This design was run with modified .lib files in place of the original ASAP7 PDK's. Gate delays, capacitances and power were changed (see the excerpt below), so these are not the results of the original ASAP7. The PDK's .lef, .gds and wire RC files are unchanged.

==> src/rtl/length_accumulator.sv <==
// Packing-offset controller for the compressor output stage.
// Tracks the chunk write offset in a line buffer and emits line-writer pulses.
module length_accumulator #(
    parameter int CACHE_LINE = 128,
    parameter int WORD_SIZE  = 64
) (
    input  logic       i_clk,
    input  logic       i_reset,
    input  logic [6:0] i_total_length,
    output logic       o_store_flag,
    output logic [7:0] o_shift_amount,
    output logic       o_fill_flag,
    output logic       o_output_flag,
    output logic       o_fill_ctrl,
    output logic       o_stop_flag,
    output logic       o_done_flag,
    output logic       o_finish_final,
    output logic       o_push_flag
);

    localparam logic [7:0] LP_LINE = 8'(CACHE_LINE);
    localparam logic [7:0] LP_WORD = 8'(WORD_SIZE);

    logic [7:0] r_cnt;
    logic       r_fill_ctrl;
    logic       r_push;
    logic       r_push_n2;
    logic       r_final;

    logic [7:0] w_sum;
    logic [7:0] w_cnt_next;
    logic       w_store;
    logic       w_output;
    logic       w_stop;
    logic       w_fill;

    // Both operands stay below CACHE_LINE, so the 8-bit sum never wraps.
    assign w_sum      = r_cnt + {1'b0, i_total_length};
    assign w_store    = (i_total_length != 7'd0);
    assign w_output   = (r_cnt < LP_WORD) && (w_sum >= LP_WORD);
    assign w_stop     = (w_sum >= LP_LINE);
    assign w_fill     = (w_sum > LP_LINE);
    assign w_cnt_next = w_stop ? (w_sum - LP_LINE) : w_sum;

    always_ff @(posedge i_clk or posedge i_reset) begin
        if (i_reset) begin
            r_cnt       <= 8'd0;
            r_fill_ctrl <= 1'b0;
            r_push      <= 1'b0;
            r_push_n2   <= 1'b0;
            r_final     <= 1'b0;
        end else begin
            r_cnt       <= w_cnt_next;
            r_fill_ctrl <= w_fill;
            r_push      <= w_stop;
            r_push_n2   <= r_push;
            r_final     <= r_push_n2;
        end
    end

    // Length input is live during reset, so gate everything explicitly.
    assign o_store_flag   = ~i_reset & w_store;
    assign o_shift_amount = i_reset ? 8'd0 : r_cnt;
    assign o_output_flag  = ~i_reset & w_output;
    assign o_stop_flag    = ~i_reset & w_stop;
    assign o_fill_flag    = ~i_reset & w_fill;
    assign o_fill_ctrl    = ~i_reset & r_fill_ctrl;
    assign o_push_flag    = ~i_reset & r_push;
    assign o_done_flag    = ~i_reset & r_push_n2;
    assign o_finish_final = ~i_reset & r_final;

endmodule

==> config.mk <==
export PLATFORM = asap7
export DESIGN_NAME = length_accumulator
export DESIGN_NICKNAME = d
export VERILOG_FILES = /design/src/rtl/length_accumulator.sv
export SDC_FILE = /design/constraint.sdc
export NUM_CORES = 1
export LEC_CHECK = 0
export CAP_MARGIN = 20
export CORE_MARGIN = 1
export CORE_UTILIZATION = 40
export CORNER = TC
export CTS_CLUSTER_DIAMETER = 5
export DETAILED_ROUTE_END_ITERATION = 12
export DONT_BUFFER_PORTS = 1
export PLACE_DENSITY = 0.62
export REMOVE_ABC_BUFFERS = 1
export SETUP_SLACK_MARGIN = 50.0
export SYNTH_ARGS = -nofsm -noshare
export SYNTH_HDL_FRONTEND = slang
export SYNTH_SLANG_ARGS = --single-unit
export TC_NLDM_LIB_FILES = /design/modified/asap7sc7p5t_AO_RVT_TT_nldm_211120.lib /design/modified/asap7sc7p5t_INVBUF_RVT_TT_nldm_220122.lib /design/modified/asap7sc7p5t_OA_RVT_TT_nldm_211120.lib /design/modified/asap7sc7p5t_SIMPLE_RVT_TT_nldm_211120.lib /design/modified/asap7sc7p5t_SEQ_RVT_TT_nldm_220123.lib
==> constraint.sdc <==
# times in ps, capacitances in fF
create_clock -name i_clk -period 354 [get_ports i_clk]
set_input_delay 17.7 -clock i_clk [delete_from_list [all_inputs] [get_ports i_clk]]
set_output_delay 17.7 -clock i_clk [all_outputs]
set_load 3 [all_outputs]
==> asap7_excerpts/config.mk <==
# Excerpt of asap7/config.mk
# The design's config.mk overrides what is set with ?=.
export DONT_USE_CELLS          = *x1p*_ASAP7* *xp*_ASAP7*
export DONT_USE_CELLS          += SDF* ICG*
export IO_PLACER_H             ?= M4
export IO_PLACER_V             ?= M5
export PLACE_DENSITY ?= 0.60
export MIN_ROUTING_LAYER       ?= M2
export MIN_CLK_ROUTING_LAYER   ?= M4
export MAX_ROUTING_LAYER       ?= M7
==> asap7_excerpts/tech.lef <==
# Excerpt of asap7/lef/asap7_tech_1x_201209.lef
LAYER M1
  TYPE ROUTING ;
  DIRECTION VERTICAL ;
  PITCH 0.036 ;
  WIDTH 0.018 ;
END M1
LAYER M2
  TYPE ROUTING ;
  DIRECTION HORIZONTAL ;
  WIDTH 0.018 ;
  PITCH 0.045 0.036 ;
END M2
LAYER M3
  TYPE ROUTING ;
  DIRECTION VERTICAL ;
  PITCH 0.036 ;
  WIDTH 0.018 ;
END M3
LAYER M4
  TYPE ROUTING ;
  DIRECTION HORIZONTAL ;
  PITCH 0.048 ;
  WIDTH 0.024 ;
END M4
LAYER M5
  TYPE ROUTING ;
  DIRECTION VERTICAL ;
  PITCH 0.048 ;
  WIDTH 0.024 ;
END M5
LAYER M6
  TYPE ROUTING ;
  DIRECTION HORIZONTAL ;
  PITCH 0.064 ;
  WIDTH 0.032 ;
END M6
LAYER M7
  TYPE ROUTING ;
  DIRECTION VERTICAL ;
  PITCH 0.064 ;
  WIDTH 0.032 ;
  TYPE ROUTING ;
  DIRECTION VERTICAL ;
END M7
# Excerpt of asap7/lef/asap7sc7p5t_28_R_1x_220121a.lef
SITE asap7sc7p5t
  CLASS CORE ;
  SIZE 0.054 BY 0.270 ;
END asap7sc7p5t
==> asap7_excerpts/setRC.tcl <==
# Excerpt of asap7/setRC.tcl
# Resistance in kohm and capacitance in fF, per um of wire. Final timing uses extracted values instead.
set_layer_rc -layer M2 -resistance 4.62311E-02 -capacitance 1.84542E-01
set_layer_rc -layer M3 -resistance 3.63251E-02 -capacitance 1.53955E-01
set_layer_rc -layer M4 -resistance 2.03083E-02 -capacitance 1.89434E-01
set_layer_rc -layer M5 -resistance 1.93005E-02 -capacitance 1.71593E-01
set_layer_rc -layer M6 -resistance 1.18619E-02 -capacitance 1.76146E-01
set_layer_rc -layer M7 -resistance 1.25311E-02 -capacitance 1.47030E-01
set_wire_rc -signal -resistance 3.23151E-02 -capacitance 1.73323E-01
set_wire_rc -clock -resistance 5.13971E-02 -capacitance 1.44549E-01
==> asap7_excerpts/modified/cells.lib <==
/* Modified .lib (not the original ASAP7 values) */
/* An excerpt, not the whole library; the values are the modified ones that the flow read. Cells:
   for some kinds of gate, the type with the most instances after synthesis of the first run. It
   also covers part of the worst setup path after synthesis of the first run. Some of that path's
   arcs have their delay table, with only the index points near the path's slews and loads. Of an
   arc's conditions, only those that set its delay on the path are kept. The other tables are
   samples, cut to their first index points. All files have the units and conditions of the first.
   Everything else is left out. */
/* /design/modified/asap7sc7p5t_AO_RVT_TT_nldm_211120.lib (modified) */
library (asap7sc7p5t_AO_RVT_TT_nldm_211120) {
  delay_model : table_lookup;
  capacitive_load_unit (1,ff);
  leakage_power_unit : "1pW";
  time_unit : "1ps";
  voltage_unit : "1V";
  nom_voltage : 0.7;
  lu_table_template (delay_template_7x7_x1) {
    variable_1 : input_net_transition;
    variable_2 : total_output_net_capacitance;
  }
  cell (AO221x1_ASAP7_75t_R) {
    area : 0.1458;
    pin (Y) {
      direction : output;
      function : "(A1 * A2) + (B1 * B2) + (C)";
      timing () {
        related_pin : "B2";
        timing_sense : positive_unate;
        timing_type : combinational;
        when : "(A1 * !A2 * B1 * !C)";
        cell_fall (delay_template_7x7_x1) {
          index_1 ("10, 20, 40");
          index_2 ("0.72, 1.44");
          values ( \
            "26.7165, 30.0604", \
            "29.3689, 32.7181", \
            "34.8295, 38.1898" \
          );
        }
      }
    }
    pin (A1) {
      direction : input;
      capacitance : 0.556854;
    }
    pin (A2) {
      direction : input;
      capacitance : 0.516375;
    }
    pin (B1) {
      direction : input;
      capacitance : 0.611046;
    }
    pin (B2) {
      direction : input;
      capacitance : 0.572246;
    }
    pin (C) {
      direction : input;
      capacitance : 0.568356;
    }
  }
  cell (AO22x1_ASAP7_75t_R) {
    area : 0.13122;
    leakage_power () {
      value : 160.125;
    }
    pin (Y) {
      direction : output;
      function : "(A1 * A2) + (B1 * B2)";
    }
    pin (A1) {
      direction : input;
      capacitance : 0.440477;
    }
    pin (A2) {
      direction : input;
      capacitance : 0.48212;
    }
    pin (B1) {
      direction : input;
      capacitance : 0.46838;
    }
    pin (B2) {
      direction : input;
      capacitance : 0.499662;
    }
  }
}
/* /design/modified/asap7sc7p5t_INVBUF_RVT_TT_nldm_220122.lib (modified) */
library (asap7sc7p5t_INVBUF_RVT_TT_nldm_211120) {
  lu_table_template (delay_template_7x7_x1) {
    variable_1 : input_net_transition;
    variable_2 : total_output_net_capacitance;
  }
  cell (BUFx3_ASAP7_75t_R) {
    area : 0.08748;
    leakage_power () {
      value : 143.245;
    }
    pin (Y) {
      direction : output;
      function : "A";
      timing () {
        related_pin : "A";
        timing_sense : positive_unate;
        timing_type : combinational;
        cell_fall (delay_template_7x7_x1) {
          index_1 ("20, 40, 80");
          index_2 ("1.44, 2.88, 5.76");
          values ( \
            "21.8023, 23.994, 27.6931", \
            "27.9463, 30.252, 34.0737", \
            "36.434, 38.9145, 42.9592" \
          );
        }
      }
    }
    pin (A) {
      direction : input;
      capacitance : 0.711437;
    }
  }
  cell (INVx1_ASAP7_75t_R) {
    area : 0.04374;
    leakage_power () {
      value : 49.1124;
    }
    pin (Y) {
      direction : output;
      function : "!A";
      timing () {
        related_pin : "A";
        timing_sense : negative_unate;
        timing_type : combinational;
        cell_fall (delay_template_7x7_x1) {
          index_1 ("40, 80, 160");
          index_2 ("0.72, 1.44, 2.88");
          values ( \
            "13.1363, 17.6444, 24.3374", \
            "17.1839, 23.4807, 32.8646", \
            "22.2933, 30.9265, 43.9218" \
          );
        }
      }
    }
    pin (A) {
      direction : input;
      capacitance : 0.613729;
    }
  }
}
/* /design/modified/asap7sc7p5t_OA_RVT_TT_nldm_211120.lib (modified) */
library (asap7sc7p5t_OA_RVT_TT_nldm_211120) {
  lu_table_template (delay_template_7x7_x1) {
    variable_1 : input_net_transition;
    variable_2 : total_output_net_capacitance;
  }
  cell (OA211x2_ASAP7_75t_R) {
    area : 0.11664;
    pin (Y) {
      direction : output;
      function : "(A1 * B * C) + (A2 * B * C)";
      timing () {
        related_pin : "A1";
        timing_sense : positive_unate;
        timing_type : combinational;
        cell_fall (delay_template_7x7_x1) {
          index_1 ("10, 20");
          index_2 ("1.44, 2.88, 5.76");
          values ( \
            "47.0523, 52.6749, 61.7627", \
            "50.4022, 56.0546, 65.1751" \
          );
        }
      }
    }
    pin (A1) {
      direction : input;
      capacitance : 0.434402;
    }
    pin (A2) {
      direction : input;
      capacitance : 0.460048;
    }
    pin (B) {
      direction : input;
      capacitance : 0.350493;
    }
    pin (C) {
      direction : input;
      capacitance : 0.359964;
    }
  }
  cell (OA21x2_ASAP7_75t_R) {
    area : 0.10206;
    leakage_power () {
      value : 195.604;
    }
    pin (Y) {
      direction : output;
      function : "(A1 * B) + (A2 * B)";
    }
    pin (A1) {
      direction : input;
      capacitance : 0.493669;
    }
    pin (A2) {
      direction : input;
      capacitance : 0.520553;
    }
    pin (B) {
      direction : input;
      capacitance : 0.509662;
    }
  }
}
/* /design/modified/asap7sc7p5t_SIMPLE_RVT_TT_nldm_211120.lib (modified) */
library (asap7sc7p5t_SIMPLE_RVT_TT_nldm_211120) {
  lu_table_template (delay_template_7x7_x1) {
    variable_1 : input_net_transition;
    variable_2 : total_output_net_capacitance;
  }
  power_lut_template (power_template_7x7_x1) {
    variable_1 : input_transition_time;
    variable_2 : total_output_net_capacitance;
  }
  cell (AND2x2_ASAP7_75t_R) {
    area : 0.08748;
    leakage_power () {
      value : 142.297;
    }
    pin (Y) {
      direction : output;
      function : "(A * B)";
      timing () {
        related_pin : "B";
        timing_sense : positive_unate;
        timing_type : combinational;
        cell_fall (delay_template_7x7_x1) {
          index_1 ("10, 20, 40, 80");
          index_2 ("1.44, 2.88");
          values ( \
            "22.1468, 25.4762", \
            "26.0786, 29.3864", \
            "32.9909, 36.4135", \
            "42.7268, 46.3731" \
          );
        }
      }
    }
    pin (A) {
      direction : input;
      capacitance : 0.434993;
    }
    pin (B) {
      direction : input;
      capacitance : 0.47369;
    }
  }
  cell (FAx1_ASAP7_75t_R) {
    area : 0.20412;
    pin (CON) {
      direction : output;
      function : "(!A * !B) + (!A * !CI) + (!B * !CI)";
      timing () {
        related_pin : "CI";
        timing_sense : negative_unate;
        timing_type : combinational;
        when : "(!A * B)";
        cell_rise (delay_template_7x7_x1) {
          index_1 ("5, 10, 20");
          index_2 ("1.44, 2.88");
          values ( \
            "28.7434, 42.2203", \
            "30.5356, 44.0236", \
            "34.1997, 47.6693" \
          );
        }
      }
    }
    pin (SN) {
      direction : output;
      function : "(A * B * !CI) + (A * !B * CI) + (!A * B * CI) + (!A * !B * !CI)";
    }
    pin (A) {
      direction : input;
      capacitance : 1.60772;
    }
    pin (B) {
      direction : input;
      capacitance : 1.7571;
    }
    pin (CI) {
      direction : input;
      capacitance : 1.31512;
    }
  }
  cell (MAJx2_ASAP7_75t_R) {
    area : 0.13122;
    leakage_power () {
      value : 228.104;
    }
    pin (Y) {
      direction : output;
      function : "(A * B) + (A * C) + (B * C)";
    }
    pin (A) {
      direction : input;
      capacitance : 0.525904;
    }
    pin (B) {
      direction : input;
      capacitance : 0.992385;
    }
    pin (C) {
      direction : input;
      capacitance : 0.843929;
    }
  }
  cell (NAND2x1_ASAP7_75t_R) {
    area : 0.08748;
    leakage_power () {
      value : 116.781;
    }
    pin (Y) {
      direction : output;
      function : "(!A) + (!B)";
      timing () {
        related_pin : "A";
        timing_sense : negative_unate;
        timing_type : combinational;
        cell_rise (delay_template_7x7_x1) {
          index_1 ("5, 10, 20");
          index_2 ("0.72, 1.44");
          values ( \
            "13.1789, 16.9435", \
            "15.3575, 19.2456", \
            "20.0034, 23.8182" \
          );
        }
      }
    }
    pin (A) {
      direction : input;
      capacitance : 1.11891;
    }
    pin (B) {
      direction : input;
      capacitance : 1.11907;
    }
  }
  cell (NOR2x1_ASAP7_75t_R) {
    area : 0.08748;
    leakage_power () {
      value : 69.7534;
    }
    pin (Y) {
      direction : output;
      function : "(!A * !B)";
      timing () {
        related_pin : "A";
        timing_sense : negative_unate;
        timing_type : combinational;
        cell_rise (delay_template_7x7_x1) {
          index_1 ("5, 10");
          index_2 ("0.72, 1.44, 2.88");
          values ( \
            "7.59685, 9.89336, 14.4175", \
            "8.8276, 11.1422, 15.6899" \
          );
        }
      }
      internal_power () {
        related_pin : "B";
        rise_power (power_template_7x7_x1) {
          index_1 ("5, 10");
          index_2 ("0.72, 1.44");
          values ( \
            "0.301067, 0.306967", \
            "0.291522, 0.300601" \
          );
        }
      }
    }
    pin (A) {
      direction : input;
      capacitance : 1.23167;
    }
    pin (B) {
      direction : input;
      capacitance : 1.25113;
    }
  }
  cell (OR2x4_ASAP7_75t_R) {
    area : 0.11664;
    leakage_power () {
      value : 239.391;
    }
    pin (Y) {
      direction : output;
      function : "(A) + (B)";
      timing () {
        related_pin : "A";
        timing_sense : positive_unate;
        timing_type : combinational;
        cell_rise (delay_template_7x7_x1) {
          index_1 ("5, 10");
          index_2 ("2.88, 5.76, 11.52");
          values ( \
            "21.8483, 25.2077, 30.9313", \
            "23.3284, 26.708, 32.4249" \
          );
        }
      }
    }
    pin (A) {
      direction : input;
      capacitance : 0.616615;
    }
    pin (B) {
      direction : input;
      capacitance : 0.634343;
    }
  }
  cell (TIEHIx1_ASAP7_75t_R) {
    area : 0.04374;
    leakage_power () {
      value : 0.701466;
    }
    pin (H) {
      direction : output;
      function : "1";
    }
  }
  cell (XNOR2x2_ASAP7_75t_R) {
    area : 0.16038;
    leakage_power () {
      value : 184.499;
    }
    pin (Y) {
      direction : output;
      function : "(A * B) + (!A * !B)";
      timing () {
        related_pin : "A";
        timing_sense : negative_unate;
        timing_type : combinational;
        when : "!B";
        cell_fall (delay_template_7x7_x1) {
          index_1 ("20, 40");
          index_2 ("1.44, 2.88, 5.76");
          values ( \
            "37.7684, 41.3118, 47.1211", \
            "42.3363, 45.8844, 51.7012" \
          );
        }
      }
      internal_power () {
        related_pin : "B";
        when : "!A";
        rise_power (power_template_7x7_x1) {
          index_1 ("5, 10");
          index_2 ("1.44, 2.88, 5.76");
          values ( \
            "0.72964, 0.741318, 0.752794", \
            "0.723741, 0.734935, 0.745991" \
          );
        }
      }
    }
    pin (A) {
      direction : input;
      capacitance : 0.962928;
    }
    pin (B) {
      direction : input;
      capacitance : 0.930945;
    }
  }
}
/* /design/modified/asap7sc7p5t_SEQ_RVT_TT_nldm_220123.lib (modified) */
library (asap7sc7p5t_SEQ_RVT_TT_nldm_220123) {
  lu_table_template (delay_template_7x7) {
    variable_1 : input_net_transition;
    variable_2 : total_output_net_capacitance;
  }
  power_lut_template (passive_power_template_7x1) {
    variable_1 : input_transition_time;
  }
  cell (DFFASRHQNx1_ASAP7_75t_R) {
    area : 0.37908;
    leakage_power () {
      value : 265.471;
    }
    pin (QN) {
      direction : output;
      function : "IQN";
      timing () {
        related_pin : "CLK";
        timing_sense : non_unate;
        timing_type : rising_edge;
        cell_rise (delay_template_7x7) {
          index_1 ("5, 10");
          index_2 ("0.72, 1.44, 2.88");
          values ( \
            "55.9017, 61.5551, 70.8517", \
            "57.7817, 63.4332, 72.7361" \
          );
        }
      }
    }
    pin (CLK) {
      direction : input;
      capacitance : 0.606398;
      internal_power () {
        when : "(!D * !RESETN * !SETN * !QN)";
        rise_power (passive_power_template_7x1) {
          index_1 ("5, 10, 20");
          values ( \
            "0.344448, 0.340699, 0.334404" \
          );
        }
      }
    }
    pin (D) {
      direction : input;
      capacitance : 0.735799;
    }
    pin (RESETN) {
      direction : input;
      capacitance : 0.969125;
    }
    pin (SETN) {
      direction : input;
      capacitance : 1.41408;
    }
    ff (IQN,IQNN) {
      clear : "!SETN";
      clocked_on : "CLK";
      next_state : "!D";
      preset : "!RESETN";
    }
  }
}
The following results are with the modified .lib, not the original.
== Word-level counts from Yosys, hierarchy flattened ==
Cells that the tools add are included.
Cells by class
  $lt $le $gt $ge: 4
  mux-type cells: 2
  reduce and logical (&&, ||, !) cells: 2
  bitwise gates (word level): 9
  $add $sub $neg: 2
Operators with widths (count)
  8-bit two-way mux: 2
  8-bit by 7-bit adder with 8-bit output: 1
  1-bit bitwise AND: 8
  8-bit by 7-bit greater-or-equal comparator with 1-bit output, second input constant: 1
  8-bit greater-or-equal comparator, second input constant: 1
  8-bit > comparator, second input constant: 1
  8-bit by 7-bit < comparator with 1-bit output, second input constant: 1
  8-bit subtractor, second input constant: 1
  7-bit nonzero test: 1
  1-bit logical AND: 1
  1-bit NOT: 1
Storage, ports and cells
  output and inout bits: 16
  register bits: 12
  input bits: 9

== Depth between registers and ports, before layout ==
Gate-level depths: netlist of the first run.
  word-level depth: 4
  mapped depth: 10
  mapped depth without buffers: 9

== Least setup slack after synthesis of the first run ==
OpenSTA, ideal clock, no wires.
  path kind: reg-to-output
  start point: register r_cnt[0]
  end point: output port o_output_flag
  path buffers: 1
  data arrival time: 364.1 ps
  data required time: 336.3 ps
  cell stages (with the launch flop): 11
  path slack: -27.8 ps
  path through: DFFASRHQNx1 INVx1 AND2x2 FAx1 INVx1 MAJx3 AO221x1 NAND2x1 XNOR2x2 OA211x2 BUFx3
Between the ends
  cells in the longest elaborated chain, start to end: 4
  elaborated cells between the ends (all ways): 5
RTL lines
  start, declared: line 24  | logic [7:0] r_cnt;
  start signal, assigned: line 53  | r_cnt <= w_cnt_next;
  8-bit by 7-bit adder with 8-bit output: line 38  | assign w_sum = r_cnt + {1'b0, i_total_length};
  8-bit by 7-bit greater-or-equal comparator with 1-bit output: line 40  | assign w_output = (r_cnt < LP_WORD) && (w_sum >= LP_WORD);
  1-bit logical AND (*): line 40
  1-bit bitwise AND (*): line 64  | assign o_output_flag = ~i_reset & w_output;
  end, declared: line 13  | output logic o_output_flag,
Every way passes the cells marked *; elsewhere a longest branch is shown, timed or not.

== Worst setup path after layout of the first run ==
  start point: register r_cnt[0]
  end point: output port o_fill_flag
Between the ends
  cells in the longest elaborated chain, start to end: 3
RTL lines
  8-bit by 7-bit adder with 8-bit output: line 38
  8-bit > comparator: line 42  | assign w_fill = (w_sum > LP_LINE);
  1-bit bitwise AND: line 66  | assign o_fill_flag = ~i_reset & w_fill;
  end, declared: line 12  | output logic o_fill_flag,
No other way between the ends.

== Use of the excerpt's cells after synthesis of the first run ==
Cells by type
  NOR2x1: count 12, total area 1.050 µm²
  DFFASRHQNx1: count 11, total area 4.170 µm²
  INVx1: count 10, total area 0.437 µm²
  XNOR2x2: count 8, total area 1.283 µm²
  AO22x1: count 3, total area 0.394 µm²
  MAJx2: count 3, total area 0.394 µm²
  OA21x2: count 3, total area 0.306 µm²
  OA211x2: count 2, total area 0.233 µm²
  OR2x4: count 2, total area 0.233 µm²
  BUFx3: count 2, total area 0.175 µm²
  FAx1: count 1, total area 0.204 µm²
  AO221x1: count 1, total area 0.146 µm²
  AND2x2: count 1, total area 0.087 µm²
  NAND2x1: count 1, total area 0.087 µm²
  TIEHIx1: count 1, total area 0.044 µm²
  other types (16): count 21, total area 2.508 µm²
  all cells: count 82, total area 11.751 µm²

== Slew, load and delay along the worst setup path after synthesis of the first run ==
OpenSTA, ideal clock, no wires.
Start of the path
  path kind: reg-to-output
  clock arrival at the launching flip-flop: 0.0 ps
Arc by arc
  DFFASRHQNx1: pins CLK -> QN, edges rise -> rise, input slew 0.0 ps, load 2.80 fF, arc delay 68.4 ps, output arrival 68.4 ps
  INVx1: pins A -> Y, edges rise -> fall, input slew 42.0 ps, load 1.63 fF, arc delay 18.8 ps, output arrival 87.3 ps
  AND2x2: pins B -> Y, edges fall -> fall, input slew 20.7 ps, load 1.32 fF, arc delay 26.0 ps, output arrival 113.3 ps
  FAx1: pins CI -> CON, edges fall -> rise, input slew 10.3 ps, load 1.57 fF, arc delay 31.9 ps, output arrival 145.2 ps
  INVx1: pins A -> Y, edges rise -> fall, input slew 55.9 ps, load 0.99 fF, arc delay 16.7 ps, output arrival 161.9 ps
  MAJx3: pins B -> Y, edges fall -> fall, input slew 18.8 ps, load 1.41 fF, arc delay 42.5 ps, output arrival 204.4 ps
  AO221x1: pins B2 -> Y, edges fall -> fall, input slew 14.9 ps, load 1.08 fF, arc delay 29.7 ps, output arrival 234.1 ps
  NAND2x1: pins A -> Y, edges fall -> rise, input slew 13.6 ps, load 0.96 fF, arc delay 18.3 ps, output arrival 252.4 ps
  XNOR2x2: pins A -> Y, edges rise -> fall, input slew 20.7 ps, load 2.74 fF, arc delay 41.1 ps, output arrival 293.6 ps
  OA211x2: pins A1 -> Y, edges fall -> fall, input slew 16.1 ps, load 0.71 fF, arc delay 46.2 ps, output arrival 339.8 ps
  BUFx3: pins A -> Y, edges fall -> fall, input slew 20.6 ps, load 3.00 fF, arc delay 24.3 ps, output arrival 364.1 ps
End of the path
  data arrival time: 364.1 ps
  data required time: 336.3 ps
  path slack: -27.8 ps

The following results are with the modified .lib, not the original.
==> summary.txt, run 1 <==
Critical path
  • Most frequent CP cell: INVx1
  • Worst-path cell chain: INVx1 -> AND2x2 -> FAx1 -> INVx1 -> MAJx3 -> MAJx2 -> XNOR2x2 -> OR5x1 -> OA31x2
  • Slowest stage cell on the critical path: DFFASRHQNx1
  • Kind of critical path: register to output port
  • Worst-path fanout max: 2
  • CP peak stage delay: roughly 70 ps
  • Critical Path AT: 392 ps
  • Endpoint kind of the worst setup timing path: output port
  • CP required: between 300 and 400 ps
  • Startpoint class of the critical path: register

Synth
  • Synthesized cell area: 11.8 µm²
  • Top post-synthesis cells by count: 12 x NOR2x1, 11 x DFFASRHQNx1, 10 x INVx1
  • Mapped Avg Cell Area: 0.143 µm²
  • Yosys reg bits: 11
  • Synth Warn #: 1
  • Share of flip-flops with an asynchronous set or reset: 100%
  • Seq/Total Area, Yosys: 35.5%
  • Syn Inst Count: just over 80
  • Top cell type by total area after synthesis: DFFASRHQNx1
  • Main area contributors after synthesis: DFFASRHQNx1 35%, XNOR2x2 11%, NOR2x1 8.9%
  • Yosys cell types: 31
  • Prevailing post-synth register cell: DFFASRHQNx1
  • Most numerous cell in the Yosys netlist: NOR2x1
  • Yosys top cell area share: 35.5%

Timing
  • Setup ws final: -55.3 ps
  • Worst Tran Pin Value: 59.1 ps
  • RSZ-0062 raised after global routing: yes
  • Max-slew violations: 0
  • Fin crit share: 116%
  • Final Hold Fails: 0
  • Min cycle time layout: 409 ps
  • Headroom to the max-slew limit: 81.5%
  • Fmax achieved: 2.44 GHz
  • Skew final: 3.00 ps
  • Final setup viols: 3
  • Post-route setup TNS: -114 ps

Finish
  • Proportion of layout cells with a drive suffix above 1: 46.2%
  • Area growth syn-to-layout: 21.0%
  • Antenna cells: 0
  • Nets: ~120
  • Non-Filler Instances: 142
  • Final instance area: 14.2 µm²

Die
  • Rows: 19
  • Die X: 7.42 µm
  • Die area: around 55 µm²
  • CORE AREA: roughly 27 µm²
  • Starting Density: 42.8%
  • Die Span Y: 7.42 µm
  • Ports: 25

Drt
  • Drt first pass iters: 2
  • Final wirelength: 197 µm
  • M4 WL post-DR: 19 µm
  • Routed wl M3: 93 µm
  • Via density: roughly 5.3
  • 1st-iter DRT viols: 29
  • Post-route ant nets: 0
  • M2 WL: 72 µm
  • Vias: 752
  • DRC viols: 0
  • Routed wire per std cell: 1.39 µm

Pwr
  • Pwr Density: 24300 nW/µm²
  • Worst VDD drop: just over 10000 µV
  • Tot Pwr: roughly 0.34 mW
  • Pleak: 7.77 nW

Flow run
  • Max cap viols: 0

Clock network
  • Post-cts sizing count: 0
  • CTS tree: done
  • Clock latency at the later pin of the worst-skew pair: ~41 ps
  • Max clock buf depth: 2
  • Clk slew on worst S/H paths: 24 ps
  • CTS H-tree lvls: 1
  • Clock root buffer: BUFx2
  • CTS sink cnt: 11
  • Num CTS Buffers: 3

Global routing
  • Global-route wire length before repair: roughly 330 µm
  • Overall routing resource usage: 4.59%
  • Total grt overflow: 0
  • Vias in the first global route: 735
  • Pin count of the biggest net entering global routing: 15

Place
  • Placed Instances: 131
  • Post-DP Area: between 10 and 15 µm²
  • # port buffers: 0
  • Routability-driven placement congestion ratio: 0.467
  • Hpwl dp: about 160 µm

Worst hold path
  • Hold WC Path Type: input pin to async pin

Status
  • Violated checks: setup timing
  • Status: complete, but fails checks
## kinds of logic (layout without fill, tap and decap cells)
family | Yosys count | count (layout) | share of synthesized area (%)
xor gates and xnor gates | 11 | 11 | 15.0
adders and majority gates | 5 | 5 | 6.33
buffers and inverters | 17 | 29 | 8.81
other | 2 | 12 | 0.744
AOI/OAI and AO/OA | 14 | 14 | 16.4
and+or+nand+nor | 22 | 22 | 17.2
DFF | 11 | 11 | 35.5
## layer usage
layer	global-route usage, %	share of wire [%]
M2	9.38	37
M3	8.62	47
M4	1.59	9.6
M5	3.03	6.1
M6	0	0
M7	0	0
## area by class of cell
| class | instances | area [µm²] |
|---|---|---|
| fill | 159 | 13.2 |
| multi-input combinational | 52 | 6.46 |
| inverter | 12 | 0.569 |
| tie | 12 | 0.525 |
| tap | 38 | 1.11 |
| timing repair buffer | 13 | 1.06 |
| clock buffer | 4 | 0.321 |
| sequential | 11 | 4.17 |
## where the power goes
group | internal (mW) | leakage [nW] | switching [mW]
Combinational | 0.122 | 5.74 | 0.0823
Sequential | 0.0871 | 1.80 | 0.0196
Clock | 0.0198 | 0.227 | 0.0140
Total | 0.229 | 7.77 | 0.116
## state kept, by name, indices dropped and copies added, names as in the netlist
name / count
r_cnt: 7
r_fill_ctrl: 1
r_final: 1
r_push: 1
r_push_n2: 1
## layout by cell type (no fill, tap or decap), types with 3 or more instances in the layout
cell | netlist | layout
BUFx2 | 2 | 8
AO22x1 | 3 | 3
XNOR2x2 | 8 | 8
DFFASRHQNx1 | 11 | 11
TIEHIx1 | 1 | 11
NOR2x1 | 12 | 12
OA21x2 | 3 | 3
XOR2x2 | 3 | 3
MAJx2 | 3 | 3
BUFx3 | 2 | 8
INVx1 | 10 | 10
## timing repair
action | in CTS | in global routing
hold endpoints to repair | 13 | 1
setup buffers | 2 | 0
hold buffers | 4 | 1
cloned | 0 | 0
setup endpoints to repair | 4 | 5
pin swaps | 8 | 5
## critical path: cells and delay by family (launching register included)
kind	cells	cell delay (ps)
compound gates	1	46
simple gates	2	66
xor+xnor	1	28
flops	1	69
fa+ha+maj	3	108
buf+inv	2	31
## worst paths after layout
kind | from | to | slack [ps] | cells past startpoint
max in group asynchronous | i_reset | r_cnt[5] | 325 | 4
hold / removal | i_reset | r_cnt[4] | 8 | 4
setup / recovery | r_cnt[0] | o_fill_flag | -55 | 9
hold reg to reg | r_push_n2 | r_final | 59 | 1
setup reg to reg | r_cnt[0] | r_fill_ctrl | -10 | 10
min in group i_clk | i_total_length[2] | r_cnt[2] | 9 | 2
## metrics by stage
| stage | hold WS [ps] | util [%] | setup WS (ps) |
|---|---|---|---|
| final | 8.49 | 51.8 | -55.3 |
| after global routing | 6.50 | 51.8 | -68.3 |
| after CTS | 2.03 | 51.6 | -59.1 |
| after detailed placement | 26.3 | 48.7 | -12.8 |
| after global placement | 26.2 | 48.7 | -9.46 |
| after floorplan | 25.9 | - | -18.1 |
No activity file was read; power rests on OpenSTA's default activity.
==> run 2: changes to the inputs <==
--- a/config.mk
+++ b/config.mk
@@ -6,13 +6,15 @@
 export NUM_CORES = 1
 export LEC_CHECK = 0
 export CAP_MARGIN = 20
+export CELL_PAD_IN_SITES_DETAIL_PLACEMENT = 0
+export CELL_PAD_IN_SITES_GLOBAL_PLACEMENT = 1
 export CORE_MARGIN = 1
-export CORE_UTILIZATION = 40
+export CORE_UTILIZATION = 43
 export CORNER = TC
 export CTS_CLUSTER_DIAMETER = 5
 export DETAILED_ROUTE_END_ITERATION = 12
 export DONT_BUFFER_PORTS = 1
-export PLACE_DENSITY = 0.62
+export PLACE_DENSITY = 0.78
 export REMOVE_ABC_BUFFERS = 1
 export SETUP_SLACK_MARGIN = 50.0
 export SYNTH_ARGS = -nofsm -noshare
The following results are with the modified .lib, not the original.
==> run 2 against run 1 <==
Net effect: the run still ends with setup timing unresolved; via count grew 1.2%; count of clock-buffer cells in the layout shrank 1; setup slack lost 3.8 ps; combinational power grew 12%; core utilization grew 3.0 points; cell count grew 2.8%; routed wire length is the same; critical path type unchanged; largest power group unchanged.
==> summary.txt, run 2 (synthesized netlist as in run 1, its figures left out) <==
Finish
  • Most frequent cells in the layout: 12 x NOR2x1, 11 x BUFx3, 11 x DFFASRHQNx1, 11 x TIEHIx1, 10 x INVx1
  • Final instance area: 14.6 µm² (+2.7%)
  • Max reg flops: 7 (unchanged)
  • Top reg by flops: r_cnt
  • Nets: 119 (+3.5%)
  • Proportion of layout cells with a drive suffix above 1: 48.1% (+2.0 points)
  • Leading cell type in the layout, fill and taps excluded: NOR2x1
  • Non-Filler Instances: 146 (+2.8%)
  • Antenna cells: 0 (unchanged)
  • Area growth syn-to-layout: 24.2%

Critical path
  • Worst-path fanout max: 2 (unchanged)
  • Reg-to-Reg Start: r_cnt[0]
  • Endpoint kind of the worst setup timing path: output port
  • R2r endpoint: r_fill_ctrl
  • Worst Reg-to-Reg Cells: 11 (+1)
  • CP required: 336 ps (about the same)
  • Reg2Reg Setup Slack: -30 ps (-19 ps)
  • Critical path startpoint: r_cnt[0]
  • Kind of critical path: register to output port
  • Startpoint class of the critical path: register
  • Critical Path AT: 395 ps (+4 ps)

Timing
  • Setup ws final: -59.1 ps (-3.80 ps)
  • Skew final: 3.89 ps (+0.894 ps)
  • Worst Tran Pin Value: 59.0 ps (-0.0555 ps)
  • Fin crit share: 117% (+1.1 points)
  • Final Hold Fails: 0 (unchanged)
  • Worst hold slack: 5.67 ps (-2.82 ps)
  • Min cycle time layout: 413 ps (+3.80 ps)
  • Headroom to the max-slew limit: 81.5% (about the same)
  • Max-slew violations: 0 (unchanged)
  • RSZ-0062 raised after global routing: yes
  • Fmax achieved: 2.42 GHz (-0.92%)
  • Final setup viols: 3 (unchanged)

Status
  • Violated checks: setup timing
  • Status: complete, but fails checks

Drt
  • 1st-iter DRT viols: 21 (-28%)
  • Final wirelength: 197 µm (unchanged)
  • M4 WL post-DR: 20 µm (+5.3%)
  • Post-route ant nets: 0 (unchanged)
  • Vias: 761 (+1.2%)
  • DRC viols: 0 (unchanged)
  • Routed wire per std cell: 1.35 µm (-2.7%)
  • Drt first pass iters: 2 (unchanged)
  • Via density: 5.21 (-1.6%)
  • Routed wl M3: 93 µm (unchanged)
  • M2 WL: 71 µm (-1.4%)

Clock network
  • CTS H-tree lvls: 1 (unchanged)
  • CTS tree: done
  • Clock latency at the later pin of the worst-skew pair: 43 ps (+2 ps)
  • Num CTS Buffers: 3 (unchanged)
  • Clock root buffer: BUFx2
  • CTS sink cnt: 11 (unchanged)
  • Max clock buf depth: 2 (unchanged)
  • Clk slew on worst S/H paths: 28 ps (+4 ps)

Pwr
  • Clock power share: 8.2% (-1.6 points)
  • Pleak: 8.19 nW (+5.4%)
  • Internal power: 0.243 mW (+6.1%)
  • NetSw: 0.122 mW (+5.2%)
  • Switching share of total power: 33.4% (-0.19 points)
  • Pwr Density: 25000 nW/µm² (+3.0%)
  • Logic gate share of total power: 62.5% (+3.3 points)
  • Worst VDD drop: 9770 µV (-4.0%)
  • Flop pwr share: 29.3% (-1.7 points)

Global routing
  • Pin count of the biggest net entering global routing: 14 (-1)
  • M2 Use GR: 10.1% (+0.72 points)
  • Grt peak-use layer: M2
  • M3 GRT Util: 9.62% (+1.0 points)
  • Total grt overflow: 0 (unchanged)
  • M4 GRT Util: 2.11% (+0.52 points)
  • Global-route wire length before repair: 324 µm (-0.92%)
  • Vias in the first global route: 769 (+4.6%)
  • Overall routing resource usage: 4.89% (+0.30 points)

Place
  • Routability-driven placement congestion ratio: 0.474 (+1.5%)
  • Hpwl dp: 161 µm (+0.50%)
  • # port buffers: 0 (unchanged)
  • Pre-CTS WS: -13.1 ps (-0.272 ps)
  • Placed Instances: 131 (unchanged)
  • Post-DP Area: 13.4 µm² (unchanged)

Die
  • Die area: 52.2 µm² (-5.1%)
  • Ports: 25 (unchanged)
  • Die X: 7.23 µm (-2.6%)
  • Die Span Y: 7.23 µm (-2.6%)
  • Rows: 19 (unchanged)
  • Starting Density: 44.2% (+1.3 points)
  • CORE AREA: 26.6 µm² (-3.0%)

Worst hold path
  • Hold WC Path Type: input pin to register
  • Min-Delay Endpoint: r_cnt[2]
  • Worst hold start: i_total_length[2]
  • WHS Path Cells: 2

Flow run
  • Max cap viols: 0 (unchanged)
[run 2: cell count changes in the layout (fill, tap and decap cells not counted), sizes merged]
cell	previous run	this run
INV	12	13
BUF	17	20
[run 2: layer usage]
layer | vias up | share of wire, %
M1 | 302 | -
M2 | 404 | 36
M3 | 43 | 47
M4 | 12 | 10
M5 | 0 | 5.6
M6 | 0 | 0
M7 | - | 0
[run 2: power groups by stage]
stage | registers (mW) | clock network (mW) | logic [mW]
floorplan | 0.107 | 0 | 0.171
global placement | 0.109 | 0 | 0.197
detailed placement | 0.109 | 0 | 0.198
CTS | 0.107 | 0.0298 | 0.216
global route | 0.109 | 0.0310 | 0.236
finish | 0.107 | 0.0299 | 0.228
[run 2: layout make-up]
| type | instances | area, µm² |
|---|---|---|
| Clock buffer | 3 | 0.219 |
| Tie cell | 12 | 0.525 |
| Tap cell | 38 | 1.11 |
| Clock inverter | 1 | 0.0729 |
| Sequential cell | 11 | 4.17 |
| Timing Repair Buffer | 17 | 1.47 |
| Inverter | 12 | 0.569 |
| Fill cell | 148 | 12.0 |
| Multi-Input combinational cell | 52 | 6.46 |
[run 2: worst max-delay path by stage]
| stage | to | slack [ps] | cells past startpoint |
|---|---|---|---|
| after global placement | o_fill_flag | -10 | 9 |
| after detailed placement | o_fill_flag | -13 | 9 |
| after floorplan | o_fill_flag | -18 | 9 |
| after CTS | o_fill_flag | -62 | 9 |
| after global routing | o_fill_flag | -72 | 9 |
| final | o_fill_flag | -59 | 9 |
[run 2: critical path: stages, from the launching register on]
cell and delay (ps):
DFFASRHQNx1 70, INVx1 15, AND2x2 26, FAx1 31
INVx1 15, MAJx3 41, MAJx2 35, XNOR2x2 28
OR5x1 43, OA31x2 47
[run 2: repair_timing]
action	4_1_cts	5_1_grt
endpoints found under the hold margin	13	0
endpoints found under the setup margin	4	5
pin swaps	9	9
setup buffers	4	2
hold buffers	5	0
gates resized for setup	0	1
[run 2: through the flow]
| stage | TNS, ps | util, % | power (mW) |
|---|---|---|---|
| floorplan | -31.9 | - | 0.278 |
| global placement | -14.3 | 50.2 | 0.305 |
| detailed placement | -21.1 | 50.2 | 0.307 |
| CTS | -134 | 54.0 | 0.353 |
| global route | -180 | 54.9 | 0.375 |
| finish | -142 | 54.9 | 0.365 |
